### config.mk
export PLATFORM = ihp-sg13g2
export DESIGN_NAME = score_keeper
export DESIGN_NICKNAME = d
export VERILOG_FILES = /design/src/rtl/fury_pkg.sv /design/src/rtl/bcd_counter4.sv /design/src/rtl/score_keeper.sv
export SDC_FILE = /design/constraint.sdc
export NUM_CORES = 1
export LEC_CHECK = 0
export BUFFER_PORTS_ARGS = -buffer_cell sg13g2_buf_2
export CELL_PAD_IN_SITES_DETAIL_PLACEMENT = 1
export CELL_PAD_IN_SITES_GLOBAL_PLACEMENT = 2
export CORE_UTILIZATION = 28
export CTS_BUF_LIST = sg13g2_buf_8
export CTS_CLUSTER_SIZE = 4
export DETAILED_ROUTE_END_ITERATION = 16
export GPL_TIMING_DRIVEN = 0
export HOLD_SLACK_MARGIN = 0.12
export PLACE_DENSITY = 0.95
export SYNTH_ARGS = -nofsm -noshare
export SYNTH_HDL_FRONTEND = slang
export SYNTH_SLANG_ARGS = --single-unit
### constraint.sdc
create_clock -name clk_game -period 6.37 [get_ports clk_game]
set_clock_uncertainty 0.1 [all_clocks]
set_input_delay 0.3185 -clock clk_game [delete_from_list [all_inputs] [get_ports clk_game]]
set_output_delay 0.3185 -clock clk_game [all_outputs]
set_load 0.01 [all_outputs]
### src/rtl/fury_pkg.sv
// ============================================================================
// Module   : fury_pkg
// Purpose  : Monster bus slot layout and score-keeper state encoding.
// Revision : 1.0 - initial release
// ============================================================================
`default_nettype none

package fury_pkg;

  localparam int MONSTERS  = 12;
  localparam int SLOT_W    = 19;
  localparam int MAX_LEVEL = 7;
  localparam int PEND_W    = 6;

  // Bit offsets of the fields inside one monster slot
  localparam int VALID  = 0;
  localparam int DIR_LO = 1;
  localparam int X_LO   = 3;
  localparam int Y_LO   = 11;

  typedef enum logic [1:0] {
    ST_IDLE  = 2'd0,
    ST_PLAY  = 2'd1,
    ST_DRAIN = 2'd2,
    ST_OVER  = 2'd3
  } state_e;

endpackage

`default_nettype wire

### src/rtl/bcd_counter4.sv
// ============================================================================
// Module   : bcd_counter4
// Purpose  : 4-digit BCD up-counter with clear, saturating at 9999.
// Revision : 1.0 - initial release
// ============================================================================
`default_nettype none

module bcd_counter4 (
  input  logic        clk,
  input  logic        rst,
  input  logic        clr_i,
  input  logic        inc_i,
  output logic [15:0] count_o,
  output logic        ones_wrap_o
);

  logic [15:0] count_q;
  logic [15:0] count_d;
  logic        w_at_max;
  logic        w_carry;

  assign w_at_max = (count_q == 16'h9999);

  always_comb begin
    count_d = count_q;
    w_carry = inc_i & ~w_at_max;
    for (int k = 0; k < 4; k++) begin
      if (w_carry) begin
        if (count_q[4*k +: 4] == 4'd9) begin
          count_d[4*k +: 4] = 4'd0;
        end else begin
          count_d[4*k +: 4] = count_q[4*k +: 4] + 4'd1;
          w_carry           = 1'b0;
        end
      end
    end
    if (clr_i) begin
      count_d = '0;
    end
  end

  always_ff @(posedge clk or posedge rst) begin
    if (rst) begin
      count_q <= '0;
    end else begin
      count_q <= count_d;
    end
  end

  assign count_o     = count_q;
  assign ones_wrap_o = inc_i & ~clr_i & ~w_at_max & (count_q[3:0] == 4'd9);

endmodule

`default_nettype wire

### src/rtl/score_keeper.sv
// ============================================================================
// Module   : score_keeper
// Purpose  : Counts hero kills from the monster bus into a BCD score, tracks
//            session best and difficulty level.
// Revision : 1.0 - initial release
// ============================================================================
`default_nettype none

module score_keeper #(
  parameter int MONSTERS  = fury_pkg::MONSTERS,
  parameter int SLOT_W    = fury_pkg::SLOT_W,
  parameter int MAX_LEVEL = fury_pkg::MAX_LEVEL,
  parameter int PEND_W    = fury_pkg::PEND_W
) (
  input  logic                       clk_game,
  input  logic                       rst,
  input  logic                       alive,
  input  logic [MONSTERS*SLOT_W-1:0] state_monsters,
  output logic [15:0]                score,
  output logic [15:0]                best,
  output logic [2:0]                 level,
  output logic                       game_over,
  output logic                       busy
);

  import fury_pkg::*;

  localparam int KW = $clog2(MONSTERS + 1);
  localparam int SW = PEND_W + KW;
  localparam logic [SW-1:0] PEND_MAX = SW'((1 << PEND_W) - 1);

  state_e              state_q;
  logic [MONSTERS-1:0] valid_q;
  logic                alive_q;
  logic [PEND_W-1:0]   pend_q;
  logic [PEND_W-1:0]   pend_d;
  logic [2:0]          level_q;
  logic [15:0]         best_q;
  logic                game_over_q;
  logic                start_pend_q;

  logic [MONSTERS-1:0] w_valid_cur;
  logic [MONSTERS-1:0] w_kill_vec;
  logic [KW-1:0]       w_kills;
  logic [SW-1:0]       w_pend_sum;
  logic                w_rise;
  logic                w_fall;
  logic                w_start;
  logic                w_counting;
  logic                w_ones_wrap;
  logic [15:0]         w_score;

  for (genvar i = 0; i < MONSTERS; i++) begin : g_slot
    assign w_valid_cur[i] = state_monsters[i*SLOT_W + VALID];
  end

  assign w_rise = alive & ~alive_q;
  assign w_fall = alive_q & ~alive;

  // Only falls seen while the game is running in both samples are kills
  assign w_kill_vec = valid_q & ~w_valid_cur
                    & {MONSTERS{alive_q & alive & (state_q == ST_PLAY)}};

  always_comb begin
    w_kills = '0;
    for (int i = 0; i < MONSTERS; i++) begin
      w_kills = w_kills + KW'(w_kill_vec[i]);
    end
  end

  assign w_start    = (state_q == ST_IDLE) & alive & (w_rise | start_pend_q);
  assign w_counting = ((state_q == ST_PLAY) | (state_q == ST_DRAIN)) & (pend_q != '0);
  assign w_pend_sum = SW'(pend_q) + SW'(w_kills) - SW'(w_counting);

  always_comb begin
    pend_d = w_pend_sum[PEND_W-1:0];
    if (w_pend_sum > PEND_MAX) begin
      pend_d = PEND_MAX[PEND_W-1:0];
    end
    if (w_start) begin
      pend_d = '0;
    end
  end

  bcd_counter4 u_score (
    .clk        (clk_game),
    .rst        (rst),
    .clr_i      (w_start),
    .inc_i      (w_counting),
    .count_o    (w_score),
    .ones_wrap_o(w_ones_wrap)
  );

  always_ff @(posedge clk_game or posedge rst) begin
    if (rst) begin
      state_q      <= ST_IDLE;
      valid_q      <= '0;
      alive_q      <= 1'b0;
      pend_q       <= '0;
      level_q      <= '0;
      best_q       <= '0;
      game_over_q  <= 1'b0;
      start_pend_q <= 1'b0;
    end else begin
      valid_q <= w_valid_cur;
      alive_q <= alive;
      pend_q  <= pend_d;

      if (w_start) begin
        level_q <= '0;
      end else if (w_ones_wrap && (level_q < 3'(MAX_LEVEL))) begin
        level_q <= level_q + 3'd1;
      end

      case (state_q)
        ST_IDLE: begin
          game_over_q <= 1'b0;
          if (w_start) begin
            state_q      <= ST_PLAY;
            start_pend_q <= 1'b0;
          end else if (!alive) begin
            start_pend_q <= 1'b0;
          end
        end
        ST_PLAY: begin
          if (w_fall) begin
            state_q <= ST_DRAIN;
          end
        end
        ST_DRAIN: begin
          if (w_rise) begin
            start_pend_q <= 1'b1;
          end
          if (pend_q == '0) begin
            state_q     <= ST_OVER;
            game_over_q <= 1'b1;
            if (w_score > best_q) begin
              best_q <= w_score;
            end
          end
        end
        ST_OVER: begin
          if (w_rise) begin
            start_pend_q <= 1'b1;
          end
          game_over_q <= 1'b0;
          state_q     <= ST_IDLE;
        end
        default: begin
          state_q <= ST_IDLE;
        end
      endcase
    end
  end

  assign score     = w_score;
  assign best      = best_q;
  assign level     = level_q;
  assign game_over = game_over_q;
  assign busy      = (pend_q != '0);

endmodule

`default_nettype wire

## Word level (Yosys, flattened, before mapping)

Index checks and enable logic that the tools add are counted.

| cells by class | value |
|---|---|
| add/sub/neg operators | 18 |
| $lt $le $gt $ge | 3 |
| eq/ne operators | 13 |
| muxes and demuxes | 29 |
| bitwise operators | 20 |
| reduce and logical (&&, ||, !) cells | 17 |

Operator list:

| operator | number |
|---|---|
| 4-bit by 1-bit adder with 4-bit output | 8 |
| 4-bit two-way mux | 8 |
| 12-bit bitwise AND | 2 |
| 4-bit by 1-bit adder with 4-bit output (second input constant) | 4 |
| 16-bit equality test (second input constant) | 1 |
| 4-bit equality test (second input constant) | 4 |
| 16-bit > comparator | 1 |
| 16-bit two-way mux | 1 |
| 2-bit nonzero test | 7 |
| 6-bit two-way mux | 2 |
| 12-bit inverter | 1 |
| 1-bit bitwise AND | 11 |
| 10-bit by 6-bit > comparator with 1-bit output (second input constant) | 1 |
| 1-bit two-way mux | 10 |
| 3-bit AND reduction | 3 |
| 2-bit case mux with 4 select lines | 1 |
| 7-bit by 1-bit subtractor with 8-bit output | 1 |
| 6-bit by 4-bit adder with 7-bit output | 1 |
| 6-bit logical NOT | 1 |
| 2-bit two-way mux | 3 |
| 3-bit two-way mux | 2 |
| 2-bit by 1-bit inequality test with 1-bit output (second input constant) | 3 |
| 6-bit nonzero test | 1 |
| 3-bit by 1-bit adder with 4-bit output | 1 |
| 15 further kinds | 22 |

| storage, ports and cells | value |
|---|---|
| flip-flop bits (word level) | 58 |

## Depth between registers and ports, before layout

Gate-level depths: netlist (run 1).

| depth | value |
|---|---|
| depth in word-level cells | 19 |
| depth in mapped cells | 15 |
| mapped depth without buffers | 12 |

## Modules after synthesis

Synthesis (run 1) repeated with hierarchy kept, for this count alone.

| unflattened totals | value |
|---|---|
| cells, all modules | 470 |
| area, all modules | 7157.5 µm² |

By module, submodules not included:

| module | instances | cells each | area an instance (µm²) | seq. area each (µm²) |
|---|---|---|---|---|
| score_keeper | 1 | 368 | 5566.3 | 2057.5 |
| bcd_counter4 | 1 | 102 | 1591.2 | 783.8 |

## Least setup slack after synthesis (run 1)

Ideal clock, no wire load.

| timing | value |
|---|---|
| kind | in2reg |
| start | input port alive |
| end | register pend_q[3] |
| arrival | 2157 ps |
| data required time | 6144 ps |
| setup slack | 3987 ps |
| stages on the path | 14 |
| buffers on the path | 2 |
| path through | buf_2 -> nand2_1 -> nor3_1 -> or3_2 -> buf_8 -> a21o_2 -> and4_1 -> o21ai_1 -> and3_1 -> o21ai_1 -> a21oi_2 -> a221oi_1 -> a21o_2 -> nand3_1 |

| on the way | value |
|---|---|
| longest elaborated chain between the ends | 19 |

Ends and longest elaborated chain:

| item | RTL line | source |
|---|---|---|
| start, declared | score_keeper.sv:17 | `input logic alive,` |
| 1-bit bitwise AND (2 in a row) | score_keeper.sv:62 | `& {MONSTERS{alive_q & alive & (state_q == ST_PLAY)}};` |
| 12-bit bitwise AND | score_keeper.sv:62 |  |
| 1-bit by 1-bit adder with 2-bit output | score_keeper.sv:67 | `w_kills = w_kills + KW'(w_kill_vec[i]);` |
| 2-bit by 1-bit adder with 3-bit output | score_keeper.sv:67 |  |
| 3-bit by 1-bit adder with 4-bit output | score_keeper.sv:67 |  |
| 4-bit by 1-bit adder with 4-bit output (8 in a row) | score_keeper.sv:67 |  |
| 6-bit by 4-bit adder with 7-bit output | score_keeper.sv:73 | `assign w_pend_sum = SW'(pend_q) + SW'(w_kills) - SW'(w_counting);` |
| 7-bit by 1-bit subtractor with 8-bit output | score_keeper.sv:73 |  |
| 10-bit by 6-bit > comparator with 1-bit output | score_keeper.sv:77 | `if (w_pend_sum > PEND_MAX) begin` |
| 6-bit two-way mux | score_keeper.sv:77 |  |
| 6-bit two-way mux * | score_keeper.sv:80 | `if (w_start) begin` |
| via pend_d[3] | score_keeper.sv:36 | `logic [PEND_W-1:0] pend_d;` |
| end signal, assigned | score_keeper.sv:107 | `pend_q <= pend_d;` |
| end, declared | score_keeper.sv:35 | `logic [PEND_W-1:0] pend_q;` |

The timed path passes the listed nets; every way through them passes the cells marked *.
A chain may end at the register's enable or synchronous reset.

## Worst setup path in the final report (run 1)

Same ends and word-level chain as after synthesis.

==> results of run 1 <==
-- per-layer routing --
| layer | vias to the layer above | wire (µm) | GRT usage, % |
|---|---|---|---|
| Metal4 | 0 | 317 | 0 |
| Metal2 | 1567 | 8620 | 16.1 |
| Metal1 | 1773 | - | - |
| Metal3 | 59 | 5880 | 8.14 |
| Metal5 | - | 0 | 0 |
-- cell usage after synthesis (2+ instances only) --
library cell,number
a21o_1,7
a21o_2,3
a21oi_1,24
a21oi_2,2
a221oi_1,8
a22oi_1,7
and2_1,8
and3_1,5
and4_1,4
buf_1,21
buf_4,2
buf_8,4
dfrbpq_1,58
inv_1,19
mux2_1,19
nand2_1,26
nand2b_1,11
nand3_1,19
nand3b_1,3
nand4_1,8
nor2_1,40
nor2b_1,26
nor3_1,21
nor4_1,7
o21ai_1,36
or2_1,2
or3_1,4
xnor2_1,22
xor2_1,12
-- power breakdown --
group,internal [µW],switching [µW]
sequential,606,40.4
clock,196,111
combinational,277,330
-- per-stage QoR --
step / worst slack, ns / area [µm²] / cells / utilization, %
6_report: 3.09 / 7960 / 543 / 34.2
5_1_grt: 2.87 / 7960 / 543 / 34.2
4_1_cts: 3.14 / 7960 / 543 / 34.2
3_5_place_dp: 3.27 / 7320 / 507 / 31.4
3_3_place_gp: 3.60 / 7160 / 486 / 30.7
2_1_floorplan: 3.99 / 6700 / 435 / -
-- flip-flops by register name, summed over array words and instances (netlist names) --
register / flops
game_over: 1
u_score.count_o: 16
valid_q: 12
state_q: 2
start_pend_q: 1
pend_q: 6
best: 16
level: 3
alive_q: 1
-- worst reg2reg max path, stage by stage (launching register included) --
cell	delay, ns
dfrbpq_1	0.18
buf_8	0.08
buf_1	0.14
nor4_2	0.25
a21o_2	0.20
or3_2	0.11
buf_8	0.07
buf_1	0.16
a21o_2	0.17
and4_1	0.19
o21ai_1	0.13
and3_1	0.15
o21ai_1	0.29
a21oi_2	0.18
a221oi_1	0.31
a21o_2	0.23
nand3_1	0.07
-- timing repair --
action	CTS	global route
setup buffers	0	0
hold endpoints to repair	13	0
hold buffers	13	0
-- final cells by class --
type,instances,area (µm²)
clock buffer,17,401
fill,1707,15300
multi-input combinational,330,3470
timing repair buffer,85,827
sequential,58,2840
clock inverter,6,32.7
buffer,28,285
inverter,19,103
-- final timing paths --
kind	start	to	slack (ns)	cells after the start
hold reg to reg	start_pend_q	start_pend_q	0.19	2
min in group asynchronous	rst	u_score.count_o[1]	0.57	4
setup reg to reg	pend_q[3]	pend_q[3]	3.24	16
setup / recovery	alive	pend_q[3]	3.09	17
hold / removal	start_pend_q	start_pend_q	0.19	2
max in group asynchronous	rst	valid_q[10]	5.04	6
-- kinds of logic (layout without fill, tap and decap cells) --
family	Yosys count	count (layout)	synth area share, %
buffers and inverters	47	155	5.79
xor gates and xnor gates	34	34	7.37
AOI/OAI and AO/OA	87	87	13.4
muxes	19	19	5.15
and+or+nand+nor	190	190	25.9
DFF	58	58	42.4
==> results.py, run 1 <==
metrics = {
    "yosys": {
        "synth_area_leaders": "dfrbpq_1 (42%), mux2_1 (5.1%), o21ai_1 (4.9%)",
        "ys_seq_area_share_pct": 42.4,
        "netlist_area_um2": 6700,
        "synth_top_area_cell": "dfrbpq_1",
        "synth-seq-cells": 58,
        "yosysWarnings": 1,
        "ys_types": 36,
        "netlist.area_leader.share_pct": 42.4,
        "syn_nets": 666,
        "netlist_instances": 435,
        "ys.flop_type": "dfrbpq_1",
        "postSynthAreaPerCell_um2": 15.4,
    },
    "grt": {
        "antenna_found_initial": 0,
        "grt_pass1_wl_um": 24100,
        "grt.total_usage_pct": 5.83,
        "grt_pass1_vias": 3558,
        "grt_max_degree": 17,
        "grt_overflow": 0,
    },
    "critical_path": {
        "cp.arrival_ns": 3.28,
        "crit_required_ns": 6.37,
        "crit_path_max_incr_delay_ns": 0.35,
        "cp_max_fo": 8,
        "path_class": "input pin to flop",
        "crit_chain": "dlygate4sd3_1, buf_2, buf_2, nand2_1, nor3_1, or3_2, buf_8, buf_1, a21o_2, and4_1, o21ai_1, and3_1, o21ai_1, a21oi_2, a221oi_1, a21o_2, nand3_1",
        "cp_top_family": "compound AO/OA/AOI/OAI gates",
        "cp_slowest_cell": "dlygate4sd3_1",
        "endpoint_kind": "flop",
        "startpoint_type": "input pin",
        "critPathBufInv": 5,
    },
    "drt": {
        "drc": 0,
        "antenna_left": 0,
        "vias": 3399,
        "drt_iter0_drc": 245,
        "wl_um": 14800,
        "first_pass_iters": 4,
        "viasPerCell": 6.26,
        "avgRoutedWirePerCell_um": 27.3,
    },
    "timing": {
        "tns_ns": 0,
        "worst_pin_slew_ns": 0.322,
        "max_slew_margin_pct": 87.2,
        "post-route-period-util_pct": 51.5,
        "finalHoldViolCount": 0,
        "setup_violations": 0,
        "timing.fmax_mhz": 305,
        "rsz0062_at_grt": "no",
        "post-route-min-period_ns": 3.28,
        "drv_fanout": 1,
        "hold_ws_ns": 0.189,
        "slew_violations": 0,
    },
    "die": {
        "ios": 268,
        "coreArea_um2": 23300,
        "taps": 0,
        "die_h_um": 190,
        "dieArea_um2": 36000,
        "initial_utilization_pct": 28.8,
        "floorplan.rows": 40,
        "die_w_um": 190,
    },
    "cts": {
        "tritoncts": "built",
        "clk_pin_slew_ns": 0.03,
        "clk_latency_ns": 0.22,
        "numCtsBuffers": 17,
        "cts_resized": 0,
        "htreeDepth": 4,
        "root_buffer": "buf_8",
        "cts.sinks": 58,
        "clk_path_buf_depth": 2,
    },
    "finish": {
        "final_cell_mix": "dfrbpq_1 (58), buf_2 (52), buf_1 (42)",
        "layout.nets": 770,
        "area_delta_synth_final_pct": 18.8,
        "drive_gt1_share_pct": 15.7,
        "antenna_cells": 0,
        "layout_commonest_cell": "dfrbpq_1",
    },
    "outcome": {
        "status": "finished with violations",
        "violations": "fanout limit",
    },
    "placement": {
        "gp_congestion": 0.473,
        "portBuffers": 51,
        "dp.final_hpwl_um": 11600,
    },
    "power_and_ir_drop": {
        "power_density_nw_per_um2": 196,
        "power_uw": 1560,
        "p_leak_uw": 0.947,
        "ir_drop_mv": 1.93,
    },
    "worst_hold_path": {
        "hp-class": "flop to flop",
    },
    "flow_run": {
        "maxCapViolations": 0,
    },
}
(Power assumes the default switching activity.)
==> run 2, diff against run 1 <==
Settings changed: CORE_UTILIZATION 28 to 23, PLACE_DENSITY 0.95 to 0.9.
Clock period 6.37 ns to 2.8 ns, I/O delays scaled along.
==> run 2 against run 1 <==
The run still ends with fanout limit unresolved. Sequential share of layout area decreased by 0.71 points. Die area grew 18%. Combinational power is 130% higher. Hold slack about the same. Critical path type is now flop to flop. Highest routed layer unchanged. Global-route usage down 1.1 points. Non-clock buffer count grew 14. Sequential cell count is the same. Clock-buffer cell count is the same. Core utilization down 5.5 points.
==> results.py, run 2 (synthesis results as in run 1) <==
metrics = {
    "critical_path": {
        "crit_chain": "buf_4, buf_4, xnor2_1, a21o_2, or3_2, buf_8, buf_4, a21o_2, and4_1, o21ai_1, a21oi_2, o21ai_1, buf_1, a221oi_1, a221oi_1, buf_2, a221oi_1, nor3_1",
        "cp_top_family": "compound AO/OA/AOI/OAI gates",
        "crit_path_max_incr_delay_ns": 0.22,
        "cp_max_fo": 8,
        "endpoint_kind": "flop",
        "crit_required_ns": 2.79,
        "critPathBufInv": 6,
        "startpoint_type": "flop",
        "cp_slowest_cell": "o21ai_1",
        "cp.arrival_ns": 2.65,
        "path_class": "flop to flop",
    },
    "cts": {
        "htreeDepth": 4,
        "clk_path_buf_depth": 2,
        "cts.sinks": 58,
        "clk_pin_slew_ns": 0.03,
        "root_buffer": "buf_8",
        "clk_latency_ns": 0.23,
        "numCtsBuffers": 17,
        "tritoncts": "built",
    },
    "timing": {
        "max_slew_margin_pct": 87.4,
        "slew_violations": 0,
        "finalHoldViolCount": 0,
        "worst_pin_slew_ns": 0.315,
        "post-route-period-util_pct": 95.1,
        "post-route-min-period_ns": 2.66,
        "setup_ws_ns": 0.137,
        "timing.fmax_mhz": 375,
        "drv_fanout": 1,
        "tns_ns": 0,
        "setup_violations": 0,
    },
    "die": {
        "floorplan.rows": 44,
        "die_h_um": 206,
        "ios": 268,
        "coreArea_um2": 28300,
        "die_w_um": 206,
        "taps": 0,
        "initial_utilization_pct": 23.6,
        "dieArea_um2": 42300,
    },
    "drt": {
        "metal3_length_um": 6450,
        "vias": 3375,
        "drc": 0,
        "first_pass_iters": 4,
        "wl_um": 14800,
        "viasPerCell": 6.06,
        "avgRoutedWirePerCell_um": 26.6,
        "antenna_left": 0,
        "wl_metal2_um": 8130,
        "drt_iter0_drc": 160,
        "wl_metal4_um": 226,
    },
    "flow_run": {
        "maxCapViolations": 0,
    },
    "grt": {
        "grt_pass1_wl_um": 22900,
        "grt_max_degree": 17,
        "grt.total_usage_pct": 4.74,
        "antenna_found_initial": 0,
        "grt_pass1_vias": 3480,
        "grt_overflow": 0,
    },
    "placement": {
        "place_ws_ns": -0.217,
        "gp_congestion": 0.463,
        "dp.final_hpwl_um": 11100,
        "place_inst": 506,
        "placed_area_um2": 7310,
        "portBuffers": 51,
    },
    "outcome": {
        "status": "finished with violations",
        "violations": "fanout limit",
    },
    "power_and_ir_drop": {
        "power_density_nw_per_um2": 443,
        "p_leak_uw": 1.25,
        "power_uw": 3600,
        "ir_drop_mv": 4.38,
    },
    "worst_hold_path": {
        "hp-class": "flop to flop",
    },
    "finish": {
        "area_delta_synth_final_pct": 21.2,
        "final_cell_mix": "dfrbpq_1 (58), buf_2 (54), buf_1 (50)",
        "layout.nets": 784,
        "design_area_um2": 8120,
        "layout_commonest_cell": "dfrbpq_1",
        "drive_gt1_share_pct": 17.4,
        "antenna_cells": 0,
        "instances_no_fill": 557,
    },
}
run 2: per-layer routing:
| metal | vias to the layer above | share of wire, % | track usage [%] |
|---|---|---|---|
| Metal5 | - | 0 | 0 |
| Metal2 | 1532 | 55 | 11.8 |
| Metal3 | 49 | 44 | 7.60 |
| Metal4 | 0 | 1.5 | 0 |
| Metal1 | 1794 | - | - |
run 2: layout make-up:
class	count	area (µm²)
fillers	2102	20200
clock inverters	6	32.7
flip-flops and latches	58	2840
multi-input cells	330	3500
plain buffers	28	285
inverters	19	103
clock buffers	17	401
repair buffers	99	962
run 2: what timing repair did:
action	in CTS	in global routing
setup endpoints to repair	6	6
resized for setup	3	11
hold buffers	13	0
endpoints found under the hold margin	13	0
setup buffers	5	10
pin swaps	4	13
run 2: report_power, final:
group | internal [µW] | switching [µW] | total, µW
Sequential | 1380 | 93.7 | 1470
Clock | 447 | 262 | 710
Combinational | 674 | 744 | 1420
run 2: worst paths after layout:
kind,start,endpoint,cells after the start,slack [ns]
max,state_q[1],pend_q[4],18,0.14
min,start_pend_q,start_pend_q,2,0.19
max reg2reg,state_q[1],pend_q[4],18,0.14
min reg2reg,start_pend_q,start_pend_q,2,0.19
max in group asynchronous,rst,start_pend_q,5,1.70
min in group asynchronous,rst,pend_q[3],3,0.33
run 2: stage by stage:
stage / hold slack (ns) / util [%]
floorplan: 0.0722 / -
global placement: 0.138 / 25.3
detailed placement: 0.139 / 25.8
CTS: 0.186 / 28.2
global route: 0.216 / 28.7
finish: 0.189 / 28.7
run 2: worst register-to-register path: cells and delay by family, from the launching register on:
| family | cells | stage delay, ns |
|---|---|---|
| AND/OR/NAND/NOR | 3 | 0.41 |
| flip-flops | 1 | 0.17 |
| buffers and inverters | 6 | 0.64 |
| AO/OA/AOI/OAI | 8 | 1.12 |
| XOR/XNOR | 1 | 0.09 |
==> run 3, diff against run 2 <==
Settings changed: CTS_BUF_LIST sg13g2_buf_8 to unset.
==> run 3 against run 2 <==
Total power up 14%. Clock power up 68%. The run still ends with fanout limit unresolved. Largest cell class unchanged. Global-route usage about the same. Highest routed layer unchanged. Sequential power about the same. Wire length about the same. Cell count down 0.36%.
==> results.py, run 3 (synthesis results as in run 1) <==
metrics = {
    "outcome": {
        "status": "finished with violations",
        "violations": "fanout limit",
    },
    "drt": {
        "drt_iter0_drc": 116,
        "vias": 3356,
        "drc": 0,
        "wl_metal4_um": 203,
        "avgRoutedWirePerCell_um": 26.7,
        "metal3_length_um": 6420,
        "wl_metal2_um": 8170,
        "first_pass_iters": 4,
        "viasPerCell": 6.05,
        "wl_um": 14800,
        "topRoutingLayerUsed": "Metal4",
        "antenna_left": 0,
    },
    "cts": {
        "tritoncts": "built",
        "root_buffer": "buf_8",
        "clk_pin_slew_ns": 0.03,
        "numCtsBuffers": 17,
        "cts.sinks": 58,
        "clk_path_buf_depth": 2,
        "clk_latency_ns": 0.30,
        "htreeDepth": 4,
    },
    "critical_path": {
        "critPathBufInv": 7,
        "path_common_cell": "buf_4",
        "cp_max_fo": 8,
        "crit_path_max_incr_delay_ns": 0.24,
        "cp_slowest_cell": "o21ai_1",
        "startpoint_type": "flop",
        "r2r_slack_ns": 0.13,
        "cp-startpoint": "state_q[1]",
        "path_class": "flop to flop",
        "endpoint_kind": "flop",
        "rr_worst_depth": 19,
        "path_depth": 19,
        "r2r_start": "state_q[1]",
        "crit_required_ns": 2.86,
        "crit_chain": "buf_4, buf_4, xnor2_1, a21o_2, or3_2, buf_8, buf_4, a21o_2, a22oi_1, buf_1, or3_1, a21oi_2, o21ai_1, a21oi_2, a221oi_1, buf_2, buf_1, and3_1, nor3_1",
        "cp_top_family": "compound AO/OA/AOI/OAI gates",
        "cp.arrival_ns": 2.73,
    },
    "finish": {
        "area_delta_synth_final_pct": 26.1,
        "drive_gt1_share_pct": 17.5,
        "layout_commonest_cell": "dfrbpq_1",
        "layout.nets": 782,
        "nFillCells": 2070,
        "antenna_cells": 0,
        "utilization_pct": 29.8,
        "final_cell_mix": "dfrbpq_1 (58), buf_2 (56), buf_1 (46)",
    },
    "worst_hold_path": {
        "worstHoldStart": "start_pend_q",
        "hp-class": "flop to flop",
        "worstHoldPathCells": 2,
    },
    "grt": {
        "antenna_found_initial": 0,
        "grt.total_usage_pct": 4.76,
        "grt_pass1_wl_um": 22900,
        "grt_max_degree": 17,
        "grt_overflow": 0,
        "grt_pass1_vias": 3482,
    },
    "timing": {
        "post-route-period-util_pct": 95.3,
        "worst_pin_slew_ns": 0.317,
        "setup_ws_ns": 0.132,
        "finalHoldViolCount": 0,
        "post-route-min-period_ns": 2.67,
        "max_slew_margin_pct": 87.4,
        "timing.fmax_mhz": 375,
        "slew_violations": 0,
        "setup_violations": 0,
        "drv_fanout": 1,
    },
    "power_and_ir_drop": {
        "power.sequential.fraction_pct": 36.0,
        "power_density_nw_per_um2": 484,
        "clkPwrFrac_pct": 29.1,
        "p_leak_uw": 1.25,
        "p_sw_share_pct": 28.7,
        "comb_power_share_pct": 34.9,
        "p_switching_uw": 1170,
        "ir_drop_mv": 5.59,
        "p_int_uw": 2920,
    },
    "die": {
        "taps": 0,
        "initial_utilization_pct": 23.6,
        "coreArea_um2": 28300,
        "dieArea_um2": 42300,
        "die_w_um": 206,
        "die_h_um": 206,
        "ios": 268,
        "floorplan.rows": 44,
    },
    "placement": {
        "gp_congestion": 0.463,
        "portBuffers": 51,
        "place_ws_ns": -0.217,
        "dp.final_hpwl_um": 11100,
    },
    "flow_run": {
        "maxCapViolations": 0,
    },
}
-- run 3: cell count changes in the layout (fill, tap and decap cells not counted) --
cell and delta:
buf_16 +16, buf_8 -16, buf_1 -4, buf_2 +2, a21oi_1 +1, a21oi_2 -1
nand2b_1 +1, nand2b_2 -1
-- run 3: cell type report --
cell class | count | area [µm²] | share of cell area, %
Multi-Input combinational cell | 330 | 3490 | 41.3
Sequential cell | 58 | 2840 | 33.6
Timing Repair Buffer | 97 | 951 | 11.3
Clock buffer | 17 | 749 | 8.87
Buffer | 28 | 285 | 3.37
Inverter | 19 | 103 | 1.22
Clock inverter | 6 | 32.7 | 0.387
-- run 3: path summary, 6_finish.rpt --
check,endpoint
hold reg to reg,start_pend_q
min in group asynchronous,u_score.count_o[0]
setup reg to reg,pend_q[4]
max in group asynchronous,start_pend_q
setup / recovery,pend_q[4]
hold / removal,start_pend_q
-- run 3: worst reg2reg max path, stage delays in order, from the launching register on --
cell      delay, ns
dfrbpq_1       0.17
buf_4          0.09
buf_4          0.11
xnor2_1        0.09
a21o_2         0.14
or3_2          0.19
buf_8          0.08
buf_4          0.09
a21o_2         0.16
a22oi_1        0.11
buf_1          0.11
or3_1          0.10
a21oi_2        0.08
o21ai_1        0.24
a21oi_2        0.15
a221oi_1       0.18
buf_2          0.13
buf_1          0.08
and3_1         0.11
nor3_1         0.03
-- run 3: timing repair --
action / CTS / global route
hold endpoints to repair: 16 / 0
pin swaps: 4 / 10
gates resized for setup: 3 / 10
hold buffers: 13 / 0
setup buffers: 5 / 8
endpoints found under the setup margin: 6 / 6
-- run 3: routing by layer --
layer / global-route usage (%) / up-vias
Metal1: - / 1794
Metal2: 11.9 / 1526
Metal3: 7.54 / 36
Metal4: 0 / 0
Metal5: 0 / -
-- run 3: per-stage QoR --
stage	setup TNS [ns]	std cells	area, µm²	hold WS, ns	power (µW)
after global routing	-0.0806	555	8450	0.198	4330
final	0	555	8450	0.189	4090
after CTS	0	547	8350	0.186	4070
after detailed placement	-1.12	506	7310	0.139	2830
after floorplan	0	435	6700	0.0722	2460
after global placement	0	486	7160	0.138	2770
-- run 3: power groups by stage --
stage               clock network [µW]  registers [µW]  logic (µW)
floorplan                            0            1480         983
global placement                     0            1480        1290
detailed placement                   0            1480        1340
CTS                               1210            1480        1380
global route                      1250            1490        1590
finish                            1190            1470        1430
